[src/rtl/wb_stage_if.sv]
// MEM -> write-back stage bus: instruction handoff, memory load response and flush.
interface wb_stage_if #(
  parameter int unsigned XLEN = 32,
  parameter int unsigned RA_W = 5
);
  logic            in_valid;
  logic            in_ready;
  logic [RA_W-1:0] in_rd;
  logic            in_wen;
  logic [1:0]      in_sel;
  logic [XLEN-1:0] in_alu;
  logic [XLEN-1:0] in_pc4;
  logic [XLEN-1:0] in_imm;
  logic [1:0]      in_ld_size;
  logic            in_ld_uns;
  logic [1:0]      in_addr_lo;
  logic            mem_rvalid;
  logic [XLEN-1:0] mem_rdata;
  logic            flush;

  modport master (
    output in_valid, in_rd, in_wen, in_sel, in_alu, in_pc4, in_imm,
           in_ld_size, in_ld_uns, in_addr_lo, mem_rvalid, mem_rdata, flush,
    input  in_ready
  );

  modport slave (
    input  in_valid, in_rd, in_wen, in_sel, in_alu, in_pc4, in_imm,
           in_ld_size, in_ld_uns, in_addr_lo, mem_rvalid, mem_rdata, flush,
    output in_ready
  );
endinterface

[src/rtl/wb_stage.sv]
// RV32/RV64 write-back stage: source select, load wait/extend, register-file write, perf counters.
// Byte/half lane select and sign/zero extension of loads are built only when WB_LOAD_EXT_EN is defined.
module wb_stage #(
  parameter int unsigned XLEN  = 32,
  parameter int unsigned RA_W  = 5,
  parameter int unsigned CNT_W = 32
) (
  input  logic             clk,
  input  logic             rst_n,
  wb_stage_if.slave        bus,
  output logic             rf_we,
  output logic [RA_W-1:0]  rf_waddr,
  output logic [XLEN-1:0]  rf_wdata,
  output logic             ld_pending,
  output logic [RA_W-1:0]  ld_rd,
  output logic [CNT_W-1:0] retire_cnt,
  output logic [CNT_W-1:0] stall_cnt
);

  typedef enum logic {IDLE = 1'b0, WAIT_MEM = 1'b1} state_t;

  localparam logic [1:0] SEL_ALU = 2'b00;
  localparam logic [1:0] SEL_LD  = 2'b01;
  localparam logic [1:0] SEL_PC4 = 2'b10;
  localparam logic [1:0] SEL_IMM = 2'b11;

  state_t          state, state_nxt;
  logic            accept_c;
  logic            ld_wen_q;
  logic [XLEN-1:0] sel_data_c;
  logic [XLEN-1:0] ld_data_c;

  logic            rf_we_nxt;
  logic [RA_W-1:0] rf_waddr_nxt;
  logic [XLEN-1:0] rf_wdata_nxt;
  logic            ld_latch_c;
  logic            retire_inc_c;
  logic            stall_inc_c;

  assign bus.in_ready = (state == IDLE);
  assign accept_c     = bus.in_valid & (state == IDLE) & ~bus.flush;

  // Non-load source select
  always_comb begin
    sel_data_c = bus.in_alu;
    unique case (bus.in_sel)
      SEL_ALU: sel_data_c = bus.in_alu;
      SEL_PC4: sel_data_c = bus.in_pc4;
      SEL_IMM: sel_data_c = bus.in_imm;
      default: sel_data_c = bus.in_alu;
    endcase
  end

`ifdef WB_LOAD_EXT_EN
  logic [1:0] ld_size_q;
  logic       ld_uns_q;
  logic [1:0] ld_lo_q;
  logic [7:0]  byte_c;
  logic [15:0] half_c;
  logic [31:0] word_c;

  always_ff @(posedge clk or negedge rst_n) begin
    if (!rst_n) begin
      ld_size_q <= 2'b00;
      ld_uns_q  <= 1'b0;
      ld_lo_q   <= 2'b00;
    end else if (ld_latch_c) begin
      ld_size_q <= bus.in_ld_size;
      ld_uns_q  <= bus.in_ld_uns;
      ld_lo_q   <= bus.in_addr_lo;
    end
  end

  // Lane select, then sign or zero extension to XLEN
  always_comb begin
    byte_c    = bus.mem_rdata[{ld_lo_q, 3'b000} +: 8];
    half_c    = bus.mem_rdata[{ld_lo_q[1], 4'b0000} +: 16];
    word_c    = bus.mem_rdata[31:0];
    ld_data_c = bus.mem_rdata;
    unique case (ld_size_q)
      2'b00:   ld_data_c = ld_uns_q ? XLEN'(byte_c) : XLEN'($signed(byte_c));
      2'b01:   ld_data_c = ld_uns_q ? XLEN'(half_c) : XLEN'($signed(half_c));
      2'b10:   ld_data_c = ld_uns_q ? XLEN'(word_c) : XLEN'($signed(word_c));
      default: ld_data_c = bus.mem_rdata;
    endcase
  end
`else
  assign ld_data_c = bus.mem_rdata;
`endif

  always_ff @(posedge clk or negedge rst_n) begin
    if (!rst_n) state <= IDLE;
    else        state <= state_nxt;
  end

  always_comb begin
    state_nxt = state;
    unique case (state)
      IDLE:     if (accept_c && bus.in_sel == SEL_LD) state_nxt = WAIT_MEM;
      WAIT_MEM: if (bus.flush || bus.mem_rvalid)      state_nxt = IDLE;
      default:  state_nxt = IDLE;
    endcase
  end

  // Write-port and counter updates; a flush in WAIT_MEM drops the load and any coincident response
  always_comb begin
    rf_we_nxt    = 1'b0;
    rf_waddr_nxt = rf_waddr;
    rf_wdata_nxt = rf_wdata;
    ld_latch_c   = 1'b0;
    retire_inc_c = 1'b0;
    stall_inc_c  = 1'b0;
    unique case (state)
      IDLE: begin
        if (accept_c) begin
          if (bus.in_sel == SEL_LD) begin
            ld_latch_c = 1'b1;
          end else begin
            rf_we_nxt    = bus.in_wen & (bus.in_rd != '0);
            rf_waddr_nxt = bus.in_rd;
            rf_wdata_nxt = sel_data_c;
            retire_inc_c = 1'b1;
          end
        end
      end
      WAIT_MEM: begin
        if (!bus.flush) begin
          if (bus.mem_rvalid) begin
            rf_we_nxt    = ld_wen_q & (ld_rd != '0);
            rf_waddr_nxt = ld_rd;
            rf_wdata_nxt = ld_data_c;
            retire_inc_c = 1'b1;
          end else begin
            stall_inc_c  = 1'b1;
          end
        end
      end
      default: ;
    endcase
  end

  always_ff @(posedge clk or negedge rst_n) begin
    if (!rst_n) begin
      rf_we      <= 1'b0;
      rf_waddr   <= '0;
      rf_wdata   <= '0;
      ld_pending <= 1'b0;
      ld_rd      <= '0;
      ld_wen_q   <= 1'b0;
      retire_cnt <= '0;
      stall_cnt  <= '0;
    end else begin
      rf_we      <= rf_we_nxt;
      rf_waddr   <= rf_waddr_nxt;
      rf_wdata   <= rf_wdata_nxt;
      ld_pending <= (state_nxt == WAIT_MEM);
      if (ld_latch_c) begin
        ld_rd    <= bus.in_rd;
        ld_wen_q <= bus.in_wen;
      end
      if (retire_inc_c) retire_cnt <= retire_cnt + CNT_W'(1);
      if (stall_inc_c)  stall_cnt  <= stall_cnt + CNT_W'(1);
    end
  end

endmodule

[src/flat_wrapper.sv]
// flat-port wrapper written by rule: the top's interface ports become plain ports
module wb_stage_flat 
#(
  parameter int unsigned XLEN  = 32,
  parameter int unsigned RA_W  = 5,
  parameter int unsigned CNT_W = 32
)
  (clk, rst_n, rf_we, rf_waddr, rf_wdata, ld_pending, ld_rd, retire_cnt, stall_cnt, bus_in_valid, bus_in_rd, bus_in_wen, bus_in_sel, bus_in_alu, bus_in_pc4, bus_in_imm, bus_in_ld_size, bus_in_ld_uns, bus_in_addr_lo, bus_mem_rvalid, bus_mem_rdata, bus_flush, bus_in_ready);
  wb_stage_if #(.XLEN(XLEN), .RA_W(RA_W)) bus_i ();
  input  logic clk;
  input  logic rst_n;
  output logic rf_we;
  output logic [RA_W-1:0] rf_waddr;
  output logic [XLEN-1:0] rf_wdata;
  output logic ld_pending;
  output logic [RA_W-1:0] ld_rd;
  output logic [CNT_W-1:0] retire_cnt;
  output logic [CNT_W-1:0] stall_cnt;
  input wire logic [$bits(bus_i.in_valid)-1:0] bus_in_valid;
  input wire logic [$bits(bus_i.in_rd)-1:0] bus_in_rd;
  input wire logic [$bits(bus_i.in_wen)-1:0] bus_in_wen;
  input wire logic [$bits(bus_i.in_sel)-1:0] bus_in_sel;
  input wire logic [$bits(bus_i.in_alu)-1:0] bus_in_alu;
  input wire logic [$bits(bus_i.in_pc4)-1:0] bus_in_pc4;
  input wire logic [$bits(bus_i.in_imm)-1:0] bus_in_imm;
  input wire logic [$bits(bus_i.in_ld_size)-1:0] bus_in_ld_size;
  input wire logic [$bits(bus_i.in_ld_uns)-1:0] bus_in_ld_uns;
  input wire logic [$bits(bus_i.in_addr_lo)-1:0] bus_in_addr_lo;
  input wire logic [$bits(bus_i.mem_rvalid)-1:0] bus_mem_rvalid;
  input wire logic [$bits(bus_i.mem_rdata)-1:0] bus_mem_rdata;
  input wire logic [$bits(bus_i.flush)-1:0] bus_flush;
  output wire logic [$bits(bus_i.in_ready)-1:0] bus_in_ready;
  assign bus_i.in_valid = bus_in_valid;
  assign bus_i.in_rd = bus_in_rd;
  assign bus_i.in_wen = bus_in_wen;
  assign bus_i.in_sel = bus_in_sel;
  assign bus_i.in_alu = bus_in_alu;
  assign bus_i.in_pc4 = bus_in_pc4;
  assign bus_i.in_imm = bus_in_imm;
  assign bus_i.in_ld_size = bus_in_ld_size;
  assign bus_i.in_ld_uns = bus_in_ld_uns;
  assign bus_i.in_addr_lo = bus_in_addr_lo;
  assign bus_i.mem_rvalid = bus_mem_rvalid;
  assign bus_i.mem_rdata = bus_mem_rdata;
  assign bus_i.flush = bus_flush;
  assign bus_in_ready = bus_i.in_ready;
  wb_stage #(.XLEN(XLEN), .RA_W(RA_W), .CNT_W(CNT_W)) u_core (.clk(clk), .rst_n(rst_n), .bus(bus_i), .rf_we(rf_we), .rf_waddr(rf_waddr), .rf_wdata(rf_wdata), .ld_pending(ld_pending), .ld_rd(ld_rd), .retire_cnt(retire_cnt), .stall_cnt(stall_cnt));
endmodule
[config.mk]
export PLATFORM = asap7
export DESIGN_NAME = wb_stage_flat
export DESIGN_NICKNAME = d
export VERILOG_FILES = /design/src/rtl/wb_stage_if.sv /design/src/rtl/wb_stage.sv /design/src/flat_wrapper.sv
export SDC_FILE = /design/constraint.sdc
export NUM_CORES = 1
export LEC_CHECK = 0
export BUFFER_PORTS_ARGS = -buffer_cell BUFx3_ASAP7_75t_R
export CAP_MARGIN = 20
export CORE_MARGIN = 1
export CORE_UTILIZATION = 41
export CORNER = BC
export CTS_BUF_LIST = BUFx4_ASAP7_75t_R
export DETAILED_ROUTE_END_ITERATION = 8
export PLACE_DENSITY = 0.68
export SYNTH_ARGS = -nofsm -noshare
export SYNTH_HDL_FRONTEND = slang
export SYNTH_SLANG_ARGS = --single-unit
[constraint.sdc]
# times in ps, capacitances in fF
create_clock -name clk -period 277 [get_ports clk]
set_input_delay 0 -clock clk [delete_from_list [all_inputs] [get_ports clk]]
set_output_delay 0 -clock clk [all_outputs]
set_load 5 [all_outputs]
==> results of run 1 <==
[state kept, by name, summed over array words and instances (netlist names)]
register           count
u_core.ld_wen_q        1
u_core.rf_wdata       32
u_core.retire_cnt     32
u_core.rf_we           1
u_core.stall_cnt      32
u_core.rf_waddr        5
u_core.ld_rd           5
u_core.state           1
[how the worst min path moves through the flow]
stage	depth (start not counted)	slack (ps)	from	to
2_1_floorplan	0	-17	rst_n	u_core.ld_rd[0]$_DFFE_PN0P_
3_3_place_gp	2	17	bus_in_wen	u_core.ld_wen_q$_DFFE_PN0P_
3_5_place_dp	2	17	bus_in_wen	u_core.ld_wen_q$_DFFE_PN0P_
4_1_cts	5	2	bus_in_sel[1]	u_core.retire_cnt[0]$_DFFE_PN0P_
5_1_grt	5	2	bus_mem_rvalid	u_core.retire_cnt[0]$_DFFE_PN0P_
6_report	5	4	bus_in_sel[1]	u_core.retire_cnt[0]$_DFFE_PN0P_
[per-layer routing]
metal	share of wire, %	up-vias
M7	0	-
M6	0	0
M5	5.4	0
M4	13	137
M3	47	508
M2	34	4208
M1	-	3096
[power breakdown]
part | switching (mW) | internal [mW] | total, mW
sequential | 0.0744 | 0.582 | 0.656
clock | 0.220 | 0.0983 | 0.319
combinational | 0.349 | 0.387 | 0.737
total | 0.644 | 1.07 | 1.71
[cell usage after synthesis (all sizes together)]
library cell and n:
AO21 68, OA211 37, OR2 37, DFFASRHQN 109, AOI21 9, AO211 1
OR3 27, INV 118, BUF 38, NOR2 8, NAND2 46, OR4 23
AND4 1, XNOR2 48, NOR3 1, TIEHI 1, AND5 1, AND2 39
OR5 19, OA21 45, OAI21 6
[worst max-delay path, cell delays in order, from the launching register on]
cell         delay, ps
DFFASRHQNx1         49
OR4x1               34
OR3x1               43
OR3x1               35
OR5x1               43
OR4x1               30
XNOR2x2             21
[layout make-up]
cell class / instances / share of cell area [%]
Sequential cell: 109 / 31.01
Timing Repair Buffer: 406 / 25.21
Clock buffer: 9 / 0.6893
Multi-Input combinational cell: 416 / 32.45
Clock inverter: 7 / 0.7877
Tap cell: 110 / 2.407
Inverter: 118 / 3.873
Tie cell: 109 / 3.578
[per-stage QoR]
step / hold WS, ps / worst slack [ps] / instance area [µm²]
floorplan: -16.90 / 0.1966 / 97.39
global placement: 16.66 / 15.50 / 121.1
detailed placement: 16.77 / 14.21 / 121.1
CTS: 1.711 / 9.474 / 133.3
global route: 1.852 / 2.257 / 133.3
finish: 4.187 / 7.771 / 133.3
[kinds of logic after synthesis]
| logic type | Yosys count | synth area share, % |
|---|---|---|
| AND/OR/NAND/NOR | 202 | 20.15 |
| AO/OA/AOI/OAI | 166 | 18.17 |
| buffers and inverters | 156 | 8.716 |
| flip-flops | 109 | 44.59 |
| XOR/XNOR | 48 | 8.323 |
| other | 1 | 0.04720 |
==> metrics.md, run 1 <==
| Metric | Value |
|---|---|
| TritonCTS clock tree | `done` |
| Fin. max-slew vios | `0` |
| Worst EP required | `around 320 ps` |
| F_max | `around 3700 MHz` |
| Most used routing layer | `M2` |
| Slew headroom | `34.50%` |
| Largest net degree at the start of global routing | `59` |
| GRT overflow | `0` |
| Critical Path Start | `u_core.state$_DFF_PN0_` |
| Final routed DRC violation total | `0` |
| Die height | `between 15 and 20 µm` |
| Seq cells post-synth | `109` |
| Worst path arrival time | `~310 ps` |
| Placed instance count | `between 1000 and 1500` |
| Top cells by area, synth | `DFFASRHQNx1 (45%), XNOR2x2 (8.1%), AO21x1 (6.4%)` |
| Share of cells above drive strength 1 | `a little over half` |
| Setup crit end kind | `flip-flop` |
| Worst Setup Start Kind | `flip-flop` |
| Register area share after synthesis | `between 40% and 50%` |
| Initial DRC count | `between 150 and 200` |
| Final GP Congestion | `0.5555` |
| I/O pin count | `approximately 260` |
| Global-route wire length before repair | `between 3000 and 4000 µm` |
| Via/cell ratio | `around 6.2` |
| Synth top area share | `roughly 45%` |
| DR WL M4 | `roughly 300 µm` |
| Layout area overhead | `43.80%` |
| Global-route M4 utilization | `5.301%` |
| RSZ-0062 raised after global routing | `no` |
| Critical setup path kind | `flip-flop to flip-flop` |
| M3 Usage GRT | `around a fifth` |
| Register area | `41.32 µm²` |
| Final Util | `between 50% and 60%` |
| Largest area contributor in the netlist | `DFFASRHQNx1` |
| Reg clk slew, reported paths | `26 ps` |
| Worst-Skew Late Latency | `52 ps` |
| Final wirelength | `2321 µm` |
| Die footprint | `a little under 300 µm²` |
| Pwr/cell area | `between 10000 and 15000 nW/µm²` |
| Cts repair resizes | `0` |
| Total negative slack | `0 ps` |
| Commonest non-fill, non-tap cells in the layout | `BUFx3 (264), BUFx2 (140), INVx1 (118), DFFASRHQNx1 (109), TIEHIx1 (109)` |
| Cell Area, Synth | `about 93 µm²` |
| Cells on worst reg2reg path | `6` |
| # diodes | `0` |
| Finished Layout Cells | `between 1000 and 1500` |
| Initial core utilization | `between 40% and 50%` |
| Max Cap Viol | `0` |
| Final min period | `~270 ps` |
| Setup-failing EPs final | `0` |
| Synthesized instance count | `about 680` |
| End of the critical path | `u_core.stall_cnt[17]$_DFFE_PN0P_` |
| Yosys Warn Count | `1` |
| Clock buffer count from CTS | `9` |
| Tcrit/Tclk final | `97.19%` |
| Detailed-routed wire length on M3 | `~1100 µm` |
| H-tree depth | `3` |
| HP Class | `primary input to flip-flop` |
| Hold Buf Count CTS | `140` |
| Total Routing Usage GR | `under 10%` |
| Longest Clk Path Bufs | `2` |
| Worst flop-to-flop path endpoint | `u_core.stall_cnt[17]$_DFFE_PN0P_` |
| Drt wl/cell | `1.808 µm` |
| Vias in the first global route | `roughly 7600` |
| Reg2reg setup slack | `about 8 ps` |
| Avg Inst Size Synth | `roughly 0.14 µm²` |
| Filler cell count | `between 1000 and 1500` |
| Outcome | `finished, final reports clean` |
| Area of the multi-input gates | `43.24 µm²` |
| CORE AREA | `between 200 and 250 µm²` |
| M2 wire length | `799 µm` |
| Via Count | `just under 8000` |
| Remaining antenna violation count | `0` |
| Max VDD drop | `5.619 mV` |
| First-pass iteration count of the detailed router | `4` |
| Dpl hpwl | `1732 µm` |
| Clock root buffer | `BUFx4` |
| Crit path max fanout | `10` |
| DIE WIDTH | `between 15 and 20 µm` |
| Yosys cell types | `23` |
| Pwr Total | `about 1.7 mW` |
| M2 Usage GRT | `between 20% and 30%` |
| Fin. Hold Viols | `0` |
| Post-CTS setup buffers | `0` |
| Reg-to-Reg Start | `u_core.state$_DFF_PN0_` |
| Port Buf Inserts | `approximately 250` |
| FP Rows | `55` |
| Clock sinks | `between 100 and 150` |
| Worst Clk Skew | `about 4.5 ps` |
| Leak pwr | `around 76 nW` |
| Most common cell after layout, fill and taps aside | `BUFx3` |
| Nets@finish | `approximately 1300` |
| Worst-Margin Slew | `between 200 and 250 ps` |
(Power assumes the default switching activity.)
==> inputs of run 2 (changes only) <==
--- a/config.mk
+++ b/config.mk
@@ -7,12 +7,11 @@
 export LEC_CHECK = 0
 export BUFFER_PORTS_ARGS = -buffer_cell BUFx3_ASAP7_75t_R
 export CAP_MARGIN = 20
-export CORE_MARGIN = 1
-export CORE_UTILIZATION = 41
+export CORE_UTILIZATION = 40
 export CORNER = BC
 export CTS_BUF_LIST = BUFx4_ASAP7_75t_R
 export DETAILED_ROUTE_END_ITERATION = 8
-export PLACE_DENSITY = 0.68
+export PLACE_DENSITY = 0.67
 export SYNTH_ARGS = -nofsm -noshare
 export SYNTH_HDL_FRONTEND = slang
 export SYNTH_SLANG_ARGS = --single-unit
==> run 2 against run 1 <==
Net effect: clock skew up 0.17 ps; routed wire length down 0.86%; setup slack better by 3.3 ps; non-clock buffer count unchanged; flip-flop and latch count unchanged; power about the same; fmax up 1.2%; register-to-register slack better by 3 ps; sequential power about the same.
==> metrics.md, run 2 (same netlist as run 1, synthesis figures left out) <==
| Metric | Value |
|---|---|
| DR WL M4 | `approximately 300 µm` |
| Post-CTS setup buffers | `0` |
| Drt wl/cell | `1.789 µm` |
| Worst path arrival time | `around 300 ps` |
| Port Buf Inserts | `249` |
| Worst EP required | `roughly 320 ps` |
| TritonCTS clock tree | `done` |
| Post-Place Worst Slack | `roughly 17 ps` |
| Initial core utilization | `between 40% and 50%` |
| Share of cells above drive strength 1 | `between 50% and 60%` |
| Layout area overhead | `44.01%` |
| Final hold slack | `3.339 ps` |
| First-pass iteration count of the detailed router | `3` |
| Clock buffer count from CTS | `9` |
| Pwr/cell area | `12820 nW/µm²` |
| CORE AREA | `roughly 230 µm²` |
| Global-route wire length before repair | `between 3000 and 4000 µm` |
| Vias in the first global route | `~7700` |
| Reg clk slew, reported paths | `about 27 ps` |
| Worst-Skew Late Latency | `just over 50 ps` |
| GRT overflow | `0` |
| Outcome | `finished, final reports clean` |
| Largest net degree at the start of global routing | `54` |
| CP Buf/Inv Count | `2` |
| HP Class | `primary input to async pin` |
| Tcrit/Tclk final | `between 90% and 100%` |
| Nets@finish | `about 1300` |
| Via/cell ratio | `6.173` |
| H-tree depth | `3` |
| Setup crit end kind | `flip-flop` |
| Fin. max-slew vios | `0` |
| Total negative slack | `0 ps` |
| Biggest regs | `u_core.retire_cnt (32), u_core.rf_wdata (32), u_core.stall_cnt (32)` |
| CP delay by family, top | `simple AND/OR/NAND/NOR gates` |
| Detailed-routed wire length on M3 | `1061 µm` |
| Clock root buffer | `BUFx4` |
| Total Routing Usage GR | `under 10%` |
| Setup-failing EPs final | `0` |
| Slew headroom | `just under 60%` |
| Via Count | `slightly below 8000` |
| Worst Clk Skew | `4.638 ps` |
| Most common cell after layout, fill and taps aside | `BUFx3` |
| Max VDD drop | `6.387 mV` |
| Critical setup path kind | `flip-flop to flip-flop` |
| DIE WIDTH | `17.22 µm` |
| Die height | `17.22 µm` |
| Final GP Congestion | `0.5514` |
| CP peak stage delay | `between 40 and 50 ps` |
| Fin. Hold Viols | `0` |
| Crit path max fanout | `48` |
| RSZ-0062 raised after global routing | `no` |
| Worst Setup Start Kind | `flip-flop` |
| Die footprint | `slightly below 300 µm²` |
| FP Rows | `56` |
| Max Cap Viol | `0` |
| M2 wire length | `roughly 830 µm` |
| Final wirelength | `approximately 2300 µm` |
| F_max | `3760 MHz` |
| Longest Clk Path Bufs | `2` |
| Final worst slack | `11.03 ps` |
| Worst-Margin Slew | `132.5 ps` |
| CP most frequent cell | `OR5x1` |
| I/O pin count | `255` |
| Dpl hpwl | `1761 µm` |
| Critical Path Start | `u_core.state$_DFF_PN0_` |
| Remaining antenna violation count | `0` |
| Final min period | `around 270 ps` |
| Crit-path cells | `BUFx6f -> NAND2x1 -> AO21x1 -> AO211x2 -> OR5x1 -> BUFx3 -> OR5x1 -> XNOR2x2` |
| Commonest non-fill, non-tap cells in the layout | `BUFx3 (264), BUFx2 (139), INVx1 (118), DFFASRHQNx1 (109), TIEHIx1 (109)` |
| Reg-to-Reg Start | `u_core.state$_DFF_PN0_` |
| Initial DRC count | `102` |
| Final routed DRC violation total | `0` |
| Leak pwr | `75.82 nW` |
| Slowest CP cell | `DFFASRHQNx1` |
| # diodes | `0` |
| Clock sinks | `~110` |
-- run 2: changes by cell type in the layout (fill, tap and decap cells not counted) --
cell	before	now
BUFx2	140	139
BUFx6f	2	3
CKINVDCx5p33	1	0
CKINVDCx8	1	0
CKINVDCx6p67	0	2
-- run 2: what timing repair did --
| item | in CTS | in global routing |
|---|---|---|
| endpoints found under the hold margin | 130 | 0 |
| resized for setup | 0 | 0 |
| hold buffers | 139 | 0 |
-- run 2: metal layers --
layer,GRT usage (%),share of wire [%],vias to the layer above
M3,17.88,46,506
M2,20.37,36,4206
M4,4.850,13,130
M5,3.409,4.9,0
M6,0,0,0
M1,-,-,3096
M7,0,0,-
-- run 2: cell type report --
| cell class | count | area (µm²) |
|---|---|---|
| multi-input combinational | 416 | 43.24 |
| clock buffer | 9 | 0.9185 |
| timing repair buffer | 406 | 33.67 |
| tie | 109 | 4.768 |
| inverter | 118 | 5.161 |
| clock inverter | 7 | 1.108 |
| tap | 112 | 3.266 |
| sequential | 109 | 41.32 |
| fill | 1283 | 95.98 |
-- run 2: through the flow --
| step | total power, mW | instances | utilization, % | cell area, µm² |
|---|---|---|---|---|
| 2_1_floorplan | 1.103 | 790 | - | 97.39 |
| 3_3_place_gp | 1.344 | 1131 | 52.87 | 121.3 |
| 3_5_place_dp | 1.348 | 1131 | 52.87 | 121.3 |
| 4_1_cts | 1.720 | 1286 | 58.17 | 133.5 |
| 5_1_grt | 1.766 | 1286 | 58.17 | 133.5 |
| 6_report | 1.711 | 1286 | 58.17 | 133.5 |
-- run 2: power by group --
group / switching (mW) / internal (mW) / leakage, nW
Sequential: 0.0757 / 0.582 / 12.6
Combinational: 0.347 / 0.387 / 62.0
Clock: 0.220 / 0.0988 / 1.21
Total: 0.643 / 1.07 / 75.8
-- run 2: final timing paths --
path / end / slack [ps] / depth (start not counted)
min reg2reg: u_core.rf_waddr[1]$_DFFE_PN0P_ / 40 / 1
max in group asynchronous: u_core.rf_wdata[2]$_DFFE_PN0P_ / 233 / 5
min in group clk: u_core.stall_cnt[0]$_DFFE_PN0P_ / 3 / 5
min: u_core.stall_cnt[28]$_DFFE_PN0P_ / 3 / 6
max: u_core.retire_cnt[30]$_DFFE_PN0P_ / 11 / 8
max reg2reg: u_core.retire_cnt[30]$_DFFE_PN0P_ / 11 / 8
-- run 2: tightest hold or removal path, cell delays in order --
cell and delay (ps):
BUFx2 10, BUFx2 12, BUFx2 12, BUFx3 12, BUFx2 15, BUFx6f 22
==> inputs of run 3 (changes only) <==
--- a/config.mk
+++ b/config.mk
@@ -11,7 +11,7 @@
 export CORNER = BC
 export CTS_BUF_LIST = BUFx4_ASAP7_75t_R
 export DETAILED_ROUTE_END_ITERATION = 8
-export PLACE_DENSITY = 0.67
+export PLACE_DENSITY = 0.65
 export SYNTH_ARGS = -nofsm -noshare
 export SYNTH_HDL_FRONTEND = slang
 export SYNTH_SLANG_ARGS = --single-unit
==> run 3 against run 2 <==
Net effect: combinational power hardly changed; setup slack better by 4.7 ps; routed wire length is 0.43% lower; largest cell class unchanged; sequential share of layout area is 0.11 points lower; count of clock-buffer cells in the layout stayed put; global-route usage hardly changed; clock power is 4% higher.
==> metrics.md, run 3 (same netlist as run 1, synthesis figures left out) <==
| Metric | Value |
|---|---|
| CP peak stage delay | `between 50 and 60 ps` |
| Worst Setup Start Kind | `flip-flop` |
| Most common cell after layout, fill and taps aside | `BUFx3` |
| Crit path max fanout | `6` |
| Clock sinks | `between 100 and 150` |
| Via/cell ratio | `6.174` |
| Drt wl/cell | `about 1.8 µm` |
| Most used routing layer | `M2` |
| Share of cells above drive strength 1 | `between 50% and 60%` |
| Slowest CP cell | `DFFASRHQNx1` |
| Max VDD drop | `approximately 6.7 mV` |
| Final Instance Area | `133.9 µm²` |
| Initial core utilization | `between 40% and 50%` |
| Reg clk slew, reported paths | `~30 ps` |
| Via Count | `7946` |
| DIE WIDTH | `17.22 µm` |
| Setup-failing EPs final | `0` |
| Final routed DRC violation total | `0` |
| Worst-Skew Late Latency | `between 50 and 60 ps` |
| Tcrit/Tclk final | `between 90% and 100%` |
| Port Buf Inserts | `around 250` |
| Global-route wire length before repair | `approximately 3700 µm` |
| Die footprint | `between 200 and 300 µm²` |
| M3 Usage GRT | `between 15 and 20%` |
| RSZ-0062 raised after global routing | `no` |
| Filler cell count | `~1400` |
| Reg2reg setup slack | `~16 ps` |
| Outcome | `finished, final reports clean` |
| Clock buffer count from CTS | `9` |
| TritonCTS clock tree | `done` |
| Placed cell area | `121.3 µm²` |
| Initial DRC count | `around 150` |
| Worst EP required | `approximately 320 ps` |
| M2 Usage GRT | `20.61%` |
| Layout area overhead | `44.53%` |
| Final wirelength | `~2300 µm` |
| Pwr/cell area | `12860 nW/µm²` |
| Final min period | `261.2 ps` |
| Clock root buffer | `BUFx4` |
| Crit-path cells | `OR4x1 -> OR5x1 -> OR2x2 -> OR5x1 -> OR3x1 -> XNOR2x2` |
| Global-route M4 utilization | `roughly 4.5%` |
| Remaining antenna violation count | `0` |
| Slew headroom | `33.88%` |
| Worst-Margin Slew | `211.6 ps` |
| Nets@finish | `approximately 1300` |
| Worst Clk Skew | `6.451 ps` |
| Post-CTS setup buffers | `0` |
| Die height | `17.22 µm` |
| HP Class | `primary input to flip-flop` |
| Fin. max-slew vios | `0` |
| Dpl hpwl | `roughly 1800 µm` |
| Fin. Hold Viols | `0` |
| H-tree depth | `3` |
| I/O pin count | `between 200 and 300` |
| CORE AREA | `229.4 µm²` |
| Max Cap Viol | `0` |
| Commonest non-fill, non-tap cells in the layout | `BUFx3 (266), BUFx2 (139), INVx1 (118), DFFASRHQNx1 (109), TIEHIx1 (109)` |
| First-pass iteration count of the detailed router | `3` |
| Largest net degree at the start of global routing | `58` |
| Longest Clk Path Bufs | `2` |
| F_max | `3828 MHz` |
| Final hold slack | `3.134 ps` |
| Total negative slack | `0 ps` |
| GRT overflow | `0` |
| Setup crit end kind | `flip-flop` |
| # diodes | `0` |
| Critical setup path kind | `flip-flop to flip-flop` |
| FP Rows | `56` |
| Vias in the first global route | `between 7000 and 8000` |
| Leak pwr | `about 76 nW` |
| Total Routing Usage GR | `a little under a tenth` |
| CP most frequent cell | `OR5x1` |
| Worst path arrival time | `approximately 300 ps` |
| Final GP Congestion | `about 0.55` |
| Biggest regs | `u_core.retire_cnt (32), u_core.rf_wdata (32), u_core.stall_cnt (32)` |
==> run 3: cell count changes in the layout (fill, tap and decap cells not counted), sizes merged <==
| cell | delta |
|---|---|
| CKINVDC | +2 |
| BUF | +1 |
| INV | -2 |
==> run 3: what timing repair did <==
item	4_1_cts	5_1_grt
hold buffers	139	0
endpoints found under the hold margin	108	0
resized for setup	0	0
==> run 3: critical path: cells and delay by family, from the launching register on <==
kind / cells / cell delay (ps)
AND/OR/NAND/NOR: 5 / 171
flip-flops: 1 / 53
XOR/XNOR: 1 / 22
==> run 3: final timing paths <==
path,start,end,cells after the start
setup / recovery,u_core.stall_cnt[5]$_DFFE_PN0P_,u_core.stall_cnt[31]$_DFFE_PN0P_,6
hold / removal,bus_flush,u_core.stall_cnt[0]$_DFFE_PN0P_,5
setup reg to reg,u_core.stall_cnt[5]$_DFFE_PN0P_,u_core.stall_cnt[31]$_DFFE_PN0P_,6
hold reg to reg,u_core.rf_waddr[3]$_DFFE_PN0P_,u_core.rf_waddr[3]$_DFFE_PN0P_,1
max in group asynchronous,rst_n,u_core.rf_wdata[4]$_DFFE_PN0P_,5
min in group asynchronous,rst_n,u_core.stall_cnt[25]$_DFFE_PN0P_,6
==> run 3: cell type report <==
cell class | instances | area, µm² | share of cell area [%]
clock inverter | 7 | 1.560 | 1.165
timing repair buffer | 407 | 33.69 | 25.16
inverter | 118 | 5.161 | 3.854
clock buffer | 9 | 0.9185 | 0.6858
tap | 112 | 3.266 | 2.438
multi-input combinational | 416 | 43.24 | 32.29
sequential | 109 | 41.32 | 30.85
tie | 109 | 4.768 | 3.560
==> run 3: routing by layer <==
layer	part of all wire [%]	vias up	wire length (µm)
M7	0	-	0
M2	37	4186	847
M4	13	132	291
M1	-	3098	-
M3	45	528	1035
M6	0	0	0
M5	5.1	2	117
==> run 3: power by group <==
part | internal [mW] | switching, mW
logic | 0.387 | 0.346
clock network | 0.102 | 0.229
registers | 0.582 | 0.0749
total | 1.07 | 0.650
==> run 3: metrics by stage <==
stage | total power, mW | utilization (%) | instances | setup WS [ps]
after floorplan | 1.103 | - | 790 | 0.1966
after global placement | 1.344 | 52.88 | 1132 | 23.54
after detailed placement | 1.348 | 52.88 | 1132 | 21.27
after CTS | 1.733 | 58.38 | 1287 | 17.94
after global routing | 1.781 | 58.38 | 1287 | 11.15
final | 1.722 | 58.38 | 1287 | 15.78
